File: config.mk
export PLATFORM = asap7
export DESIGN_NAME = ifetch_unit_flat
export DESIGN_NICKNAME = d
export VERILOG_FILES = /design/src/rtl/ifetch_if.sv /design/src/rtl/ifetch_unit.sv /design/src/flat_wrapper.sv
export SDC_FILE = /design/constraint.sdc
export NUM_CORES = 1
export LEC_CHECK = 0
export BUFFER_PORTS_ARGS = -buffer_cell BUFx2_ASAP7_75t_R
export CORE_ASPECT_RATIO = 1.25
export CORE_MARGIN = 1
export CORE_UTILIZATION = 55
export CORNER = TC
export CTS_CLUSTER_SIZE = 16
export DETAILED_ROUTE_END_ITERATION = 8
export GPL_TIMING_DRIVEN = 0
export PLACE_DENSITY = 0.92
export SLEW_MARGIN = 10
export SYNTH_ARGS = -nofsm -noshare
export SYNTH_HDL_FRONTEND = slang
export SYNTH_SLANG_ARGS = --single-unit
File: constraint.sdc
# times in ps, capacitances in fF
create_clock -name clk -period 390 [get_ports clk]
set_clock_uncertainty 10 [all_clocks]
set_input_delay 39 -clock clk [delete_from_list [all_inputs] [get_ports clk]]
set_output_delay 39 -clock clk [all_outputs]
set_load 1 [all_outputs]
File: src/rtl/ifetch_if.sv
// Fetch-stage bundle: decode control, ROM address/data and the IF/ID register outputs.
// The fetch_fault line exists only when IFETCH_ALIGN_CHECK_EN is defined.
interface ifetch_if;
  logic        stall;
  logic        branch_taken;
  logic [31:0] branch_target;
  logic [31:0] rom_addr;
  logic [31:0] rom_instr;
  logic [31:0] if_instr;
  logic [31:0] if_pc;
  logic        if_valid;
  logic        active;
`ifdef IFETCH_ALIGN_CHECK_EN
  logic        fetch_fault;
`endif

  // Slave side is the fetch unit itself.
  modport slave (
    input  stall, branch_taken, branch_target, rom_instr,
    output rom_addr, if_instr, if_pc, if_valid, active
`ifdef IFETCH_ALIGN_CHECK_EN
    , output fetch_fault
`endif
  );

  modport master (
    output stall, branch_taken, branch_target, rom_instr,
    input  rom_addr, if_instr, if_pc, if_valid, active
`ifdef IFETCH_ALIGN_CHECK_EN
    , input fetch_fault
`endif
  );
endinterface

File: src/rtl/ifetch_unit.sv
// MIPS instruction-fetch stage: PC, IF/ID register, delay-slot branch sequencing and halt on jump to zero.
// Optional IFETCH_ALIGN_CHECK_EN: misaligned branch targets halt fetch and raise fetch_fault.
module ifetch_unit #(
  parameter logic [31:0] RESET_VECTOR = 32'hBFC0_0000,
  parameter logic [31:0] HALT_ADDR    = 32'h0000_0000
) (
  input  logic     clk,
  input  logic     rst_n,
  ifetch_if.slave  bus
);

  typedef enum logic [0:0] {
    ST_RUN    = 1'b0,
    ST_HALTED = 1'b1
  } state_t;

  state_t      r_state, w_state_nxt;
  logic [31:0] r_pc, w_pc_nxt;
  logic [31:0] r_if_instr, w_if_instr_nxt;
  logic [31:0] r_if_pc, w_if_pc_nxt;
  logic        r_if_valid, w_if_valid_nxt;
  logic        r_active, w_active_nxt;
  logic        r_pending, w_pending_nxt;
  logic [31:0] r_pend_tgt, w_pend_tgt_nxt;
  logic        w_have_tgt;
  logic [31:0] w_tgt_raw;
`ifdef IFETCH_ALIGN_CHECK_EN
  logic        r_fault, w_fault_nxt;
`endif

  // A fresh branch pulse always beats a target parked during a stall.
  assign w_have_tgt = bus.branch_taken | r_pending;
  assign w_tgt_raw  = bus.branch_taken ? bus.branch_target : r_pend_tgt;

  // Next-state and next-register values for the fetch FSM.
  always_comb begin
    w_state_nxt    = r_state;
    w_pc_nxt       = r_pc;
    w_if_instr_nxt = r_if_instr;
    w_if_pc_nxt    = r_if_pc;
    w_if_valid_nxt = r_if_valid;
    w_active_nxt   = r_active;
    w_pending_nxt  = r_pending;
    w_pend_tgt_nxt = r_pend_tgt;
`ifdef IFETCH_ALIGN_CHECK_EN
    w_fault_nxt    = r_fault;
`endif
    case (r_state)
      ST_RUN: begin
        if (bus.stall) begin
          if (bus.branch_taken) begin
            w_pending_nxt  = 1'b1;
            w_pend_tgt_nxt = bus.branch_target;
          end else begin
            w_pending_nxt  = r_pending;
          end
        end else if (r_pc == HALT_ADDR) begin
          // Delay slot of the jump was captured on the previous edge.
          w_state_nxt    = ST_HALTED;
          w_if_valid_nxt = 1'b0;
          w_active_nxt   = 1'b0;
          w_pending_nxt  = 1'b0;
`ifdef IFETCH_ALIGN_CHECK_EN
        end else if (w_have_tgt && (w_tgt_raw[1:0] != 2'b00)) begin
          w_state_nxt    = ST_HALTED;
          w_if_valid_nxt = 1'b0;
          w_active_nxt   = 1'b0;
          w_pending_nxt  = 1'b0;
          w_fault_nxt    = 1'b1;
`endif
        end else begin
          w_if_instr_nxt = bus.rom_instr;
          w_if_pc_nxt    = r_pc;
          w_if_valid_nxt = 1'b1;
          w_pending_nxt  = 1'b0;
          w_pc_nxt       = w_have_tgt ? (w_tgt_raw & 32'hFFFF_FFFC) : (r_pc + 32'd4);
        end
      end
      ST_HALTED: begin
        w_state_nxt = ST_HALTED;
      end
      default: begin
        w_state_nxt    = ST_HALTED;
        w_if_valid_nxt = 1'b0;
        w_active_nxt   = 1'b0;
      end
    endcase
  end

  // State and pipeline registers with asynchronous reset.
  always_ff @(posedge clk or negedge rst_n) begin
    if (!rst_n) begin
      r_state    <= ST_RUN;
      r_pc       <= RESET_VECTOR;
      r_if_instr <= 32'd0;
      r_if_pc    <= 32'd0;
      r_if_valid <= 1'b0;
      r_active   <= 1'b1;
      r_pending  <= 1'b0;
      r_pend_tgt <= 32'd0;
`ifdef IFETCH_ALIGN_CHECK_EN
      r_fault    <= 1'b0;
`endif
    end else begin
      r_state    <= w_state_nxt;
      r_pc       <= w_pc_nxt;
      r_if_instr <= w_if_instr_nxt;
      r_if_pc    <= w_if_pc_nxt;
      r_if_valid <= w_if_valid_nxt;
      r_active   <= w_active_nxt;
      r_pending  <= w_pending_nxt;
      r_pend_tgt <= w_pend_tgt_nxt;
`ifdef IFETCH_ALIGN_CHECK_EN
      r_fault    <= w_fault_nxt;
`endif
    end
  end

  assign bus.rom_addr = r_pc;
  assign bus.if_instr = r_if_instr;
  assign bus.if_pc    = r_if_pc;
  assign bus.if_valid = r_if_valid;
  assign bus.active   = r_active;
`ifdef IFETCH_ALIGN_CHECK_EN
  assign bus.fetch_fault = r_fault;
`endif

endmodule

File: src/flat_wrapper.sv
// flat-port wrapper written by rule: the top's interface ports become plain ports
module ifetch_unit_flat 
#(
  parameter logic [31:0] RESET_VECTOR = 32'hBFC0_0000,
  parameter logic [31:0] HALT_ADDR    = 32'h0000_0000
)
  (clk, rst_n, bus_stall, bus_branch_taken, bus_branch_target, bus_rom_instr, bus_rom_addr, bus_if_instr, bus_if_pc, bus_if_valid, bus_active);
  ifetch_if bus_i ();
  input  logic clk;
  input  logic rst_n;
  input wire logic [$bits(bus_i.stall)-1:0] bus_stall;
  input wire logic [$bits(bus_i.branch_taken)-1:0] bus_branch_taken;
  input wire logic [$bits(bus_i.branch_target)-1:0] bus_branch_target;
  input wire logic [$bits(bus_i.rom_instr)-1:0] bus_rom_instr;
  output wire logic [$bits(bus_i.rom_addr)-1:0] bus_rom_addr;
  output wire logic [$bits(bus_i.if_instr)-1:0] bus_if_instr;
  output wire logic [$bits(bus_i.if_pc)-1:0] bus_if_pc;
  output wire logic [$bits(bus_i.if_valid)-1:0] bus_if_valid;
  output wire logic [$bits(bus_i.active)-1:0] bus_active;
  assign bus_i.stall = bus_stall;
  assign bus_i.branch_taken = bus_branch_taken;
  assign bus_i.branch_target = bus_branch_target;
  assign bus_i.rom_instr = bus_rom_instr;
  assign bus_rom_addr = bus_i.rom_addr;
  assign bus_if_instr = bus_i.if_instr;
  assign bus_if_pc = bus_i.if_pc;
  assign bus_if_valid = bus_i.if_valid;
  assign bus_active = bus_i.active;
  ifetch_unit #(.RESET_VECTOR(RESET_VECTOR), .HALT_ADDR(HALT_ADDR)) u_core (.clk(clk), .rst_n(rst_n), .bus(bus_i));
endmodule
# [Yosys cells after proc, flatten, opt, wreduce, memory -nomap -nowiden]
# Cells that the tools add are included.
[classes] add_sub_neg=1 n_eq_ne=1 muxes=8 n_bitwise=4 n_reduce_logical=7
[ops] operator="32-bit two-way mux" count=2
[ops] operator="32-bit by 3-bit adder with 32-bit output, second input constant" count=1
[ops] operator="32-bit logical NOT" count=1
[ops] operator="3-bit AND reduction" count=3
[ops] operator="2-bit AND reduction" count=3
[ops] operator="1-bit two-way mux" count=5
[ops] operator="1-bit inverter" count=3
[ops] operator="2-bit by 1-bit != test with 1-bit output, second input constant" count=1
[ops] operator="1-bit one-hot mux with 2 select lines" count=1
[ops] operator="1-bit OR" count=1
[word_totals] regBits=132 output_inout_bits=98 elab_cells=30

# [Depth between registers and ports, before layout]
[depth] ltp_word=4 depth_mapped=8

# [Worst setup path before layout]
# OpenSTA, ideal clock, no wires.
[synth_path] path_type="reg-to-reg" start="reg u_core.r_pc[5] (netlist: u_core.bus.rom_addr[5])" end="reg u_core.r_pc[17] (netlist: u_core.bus.rom_addr[17])" setup_ps=28.1 arrival_ps=290.8 t_required_ps=351.9 path_slack_ps=61.1 stages_incl_launch_ff=7 path_buffers=1 period_less_slack_ps=328.9 path_cell_list="DFFASRHQNx1 -> OR5x1 -> OR4x2 -> BUFx4f -> OR4x1 -> AO21x1 -> OAI21x1"
[synth_between] elab_chain_len=3
[synth_lines] item="from (decl)" line="ifetch_unit.sv:18" text="logic [31:0] r_pc, w_pc_nxt;"
[synth_lines] item="from (signal assigned)" line="ifetch_unit.sv:106" text="r_pc <= w_pc_nxt;"
[synth_lines] item="parallel branches: the longest is 3 deep, another holds 32-bit by 3-bit adder with 32-bit output"
# Several ways; the timed one is not identified.
# A chain may end at the register's enable or synchronous reset.

# [Final worst setup path]
[layout_path] start="reg u_core.r_pc[16] (netlist: u_core.bus.rom_addr[16])" end="reg u_core.r_pc[26] (netlist: u_core.bus.rom_addr[26])"
# Same word-level chain as after synthesis.

==> flow_metrics.py <==
metrics = {
    "run_status": {
        "outcome": "finished clean",
    },
    "placed_design": {
        "place_congestion": 0.619,
        "numPortBuffers": 158,
        "post-place-ws_ps": 34.0,
        "dpl.hpwl_um": 1810,
        "dp_cells": 1098,
    },
    "pwr": {
        "seqPwrFrac": 0.342,
        "peakVddDrop_uv": 2730,
        "p_leak_nw": 118,
        "power_frac_clock": 0.549,
        "power.share.switching": 0.289,
        "pwr-share-comb": 0.109,
        "internal-power_uw": 525,
        "power.density_mw_per_mm2": 5590,
        "p_sw_uw": 214,
    },
    "yosys": {
        "synth_cells": 702,
        "synth_commonest_cells": "126 x DFFASRHQNx1, 112 x OA21x2, 103 x INVx1, 67 x OR2x2, 56 x AO21x1",
        "syn_area_sq_um": 97.8,
        "yosys.cell_types.count": 32,
        "synth_top_area_cell": "DFFASRHQNx1",
        "netlist.area_leader.share": 0.488,
        "seq_area_frac_synth": 0.488,
        "ys_seq_elements": 126,
        "synth_area_leaders": "DFFASRHQNx1 49%, OA21x2 12%, OR2x2 6.0%",
        "yosysMostFrequentCell": "DFFASRHQNx1",
        "yosys_warnings": 1,
        "async_flop_share": 1.00,
        "synth_flop_cell": "DFFASRHQNx1",
        "syn_avg_cell_area_sq_um": 0.139,
    },
    "timing": {
        "finalMaxSlewViolations": 0,
        "fmax_mhz": 2760,
        "final.setup.tns_ps": 0,
        "setup-violations-final": 0,
        "layout_setup_ws_ps": 27.8,
        "fin_crit_ps": 362,
        "worst_pin_slew_ps": 204,
        "final_hold_viol_count": 0,
        "rsz0062_at_grt": "no",
        "timing.hold.ws_ps": 3.79,
        "fin_crit_sh": 0.929,
        "slew_headroom": 0.361,
    },
    "worst_hold_path": {
        "hold_depth": 4,
        "worstHoldPathType": "in2reg",
        "hold_end": "u_core.r_pend_tgt[29]",
        "hp-start": "bus_branch_target[29]",
    },
    "clock_tree": {
        "clockBufferDepth": 2,
        "cts.reportedPaths.clkPinSlew_ps": 15,
        "cts_tree": "done",
        "cts-buffers-inserted": 17,
        "h-tree-depth": 4,
        "cts_root_buf": "BUFx4",
        "clkLatencyLatePin_ps": 84,
        "cts_sinks": 126,
    },
    "floorplanning": {
        "die_h_um": 16.9,
        "die_area_sq_um": 235,
        "core_region_area_sq_um": 173,
        "die_w_um": 13.9,
        "initial_utilization": 0.565,
        "fp-row-count": 54,
        "pin_count": 166,
    },
    "layout": {
        "drive_above_1_share": 0.478,
        "fillers": 748,
        "final_nets": 1189,
        "syn_to_final_growth_pct": 35.2,
        "instances_no_fill": 1242,
        "n_antenna_cell": 0,
        "regArea_sq_um": 47.8,
        "multi_input_area_sq_um": 41.7,
    },
    "grt": {
        "grt_pass1_wl_um": 4070,
        "track_usage": 0.135,
        "overflow": 0,
        "grt_pass1_vias": 7901,
        "grt_max_degree": 46,
    },
    "worst_setup_path": {
        "crit_type": "reg2reg",
        "crit_path_end_kind": "flop",
        "crit_required_ps": 439,
        "rr_startpoint": "u_core.bus.rom_addr[16]",
        "reg2regPathDepth": 7,
        "worst_setup_path_start_kind": "flop",
        "cp.arrival_ps": 412,
        "r2r_end": "u_core.bus.rom_addr[26]",
        "r2r_slack_ps": 28,
        "worstPathMaxFanout": 10,
    },
    "detailed_routing": {
        "wire_per_inst_um": 2.14,
        "drt-initial-drc-count": 230,
        "dr_total_vias": 8598,
        "wl_um": 2660,
        "dr.pass1.iters": 4,
        "drc_errors": 0,
        "ant_nets": 0,
        "vias_per_cell": 6.92,
    },
    "flow_run": {
        "cap_violations": 0,
    },
}
[metrics by stage]
stage                     area, sq um  utilization  power, mW
after floorplan                   103            -      0.292
after global placement            118        0.682      0.316
after detailed placement          119        0.686      0.318
after CTS                         131        0.759      0.734
after global routing              132        0.763      0.756
final                             132        0.763      0.738
[worst max path at each step]
stage,slack (ps),to,cells past startpoint,from
6_report,28,u_core.bus.rom_addr[26],7,u_core.bus.rom_addr[16]
5_1_grt,19,u_core.bus.rom_addr[26],7,u_core.bus.rom_addr[16]
4_1_cts,32,u_core.bus.rom_addr[26],7,u_core.bus.rom_addr[16]
3_5_place_dp,34,u_core.bus.rom_addr[20],7,u_core.bus.rom_addr[16]
3_3_place_gp,14,u_core.bus.rom_addr[24],1,rst_n
2_1_floorplan,61,u_core.bus.rom_addr[17],6,u_core.bus.rom_addr[5]
[registers in the layout (all words and copies together) (netlist names)]
register / flops
u_core.bus.if_pc: 30
u_core.bus.active: 1
u_core.r_pend_tgt: 30
u_core.bus.rom_addr: 30
u_core.bus.if_valid: 1
u_core.r_state: 1
u_core.r_pending: 1
u_core.bus.if_instr: 32
[cell families after synthesis]
family,share of synthesized area
buffers and inverters,0.0841
DFF,0.488
other,0.000894
AOI/OAI and AO/OA,0.240
and+or+nand+nor,0.186
[cell type report]
class / count / area share
Sequential cell: 126 / 0.361
Buffer: 48 / 0.0281
Tie cell: 130 / 0.0430
Clock buffer: 22 / 0.0320
Inverter: 103 / 0.0341
Multi-Input combinational cell: 423 / 0.316
Timing Repair Buffer: 272 / 0.155
Clock inverter: 10 / 0.00706
Tap cell: 108 / 0.0238
[timing repair]
| item | CTS | global route |
|---|---|---|
| hold buffers | 101 | 11 |
| hold endpoints to repair | 123 | 11 |
| setup buffers | 0 | 0 |
| gates resized for setup | 0 | 0 |
[worst max-delay path, cell delays in order, from the launching register on]
cell         delay (ps)
DFFASRHQNx1          83
AND4x1               39
AND5x1               50
AND3x1               40
NOR2x1               19
BUFx3                33
BUFx3                38
AOI22x1              20
[per-layer routing]
metal | track usage | wire [um] | share of wire
M3 | 0.296 | 1410 | 0.53
M6 | 0 | 2 | 0.00075
M7 | 0 | 0 | 0
M2 | 0.284 | 745 | 0.28
M5 | 0.0407 | 109 | 0.041
M4 | 0.0391 | 387 | 0.15
[placed cells by master (no fill, tap or decap), types with 3 or more instances in the layout]
cell         instances
NOR2x1              28
OA21x2             112
AOI21x1              9
AND2x2               3
BUFx2              306
DFFASRHQNx1        126
AND3x1               3
OAI21x1             11
INVx4                5
OR2x2               67
OAI22x1              5
BUFx3               10
BUFx10              19
AND4x1               6
OR4x1               18
INVx1              103
BUFx4                3
TIELOx1              4
INVx5                3
OR3x1               29
AOI22x1             12
NAND2x1             37
TIEHIx1            126
OA22x2               3
OR5x1                6
AO21x1              56
AO22x1               9
[power by group through the flow]
stage	Sequential, mW	Combinational (mW)	Clock (mW)
floorplan	0.259	0.0331	0
global placement	0.260	0.0560	0
detailed placement	0.259	0.0593	0
CTS	0.253	0.0762	0.404
global route	0.253	0.0843	0.419
finish	0.253	0.0806	0.405
Power figures use the tool's default switching activity.
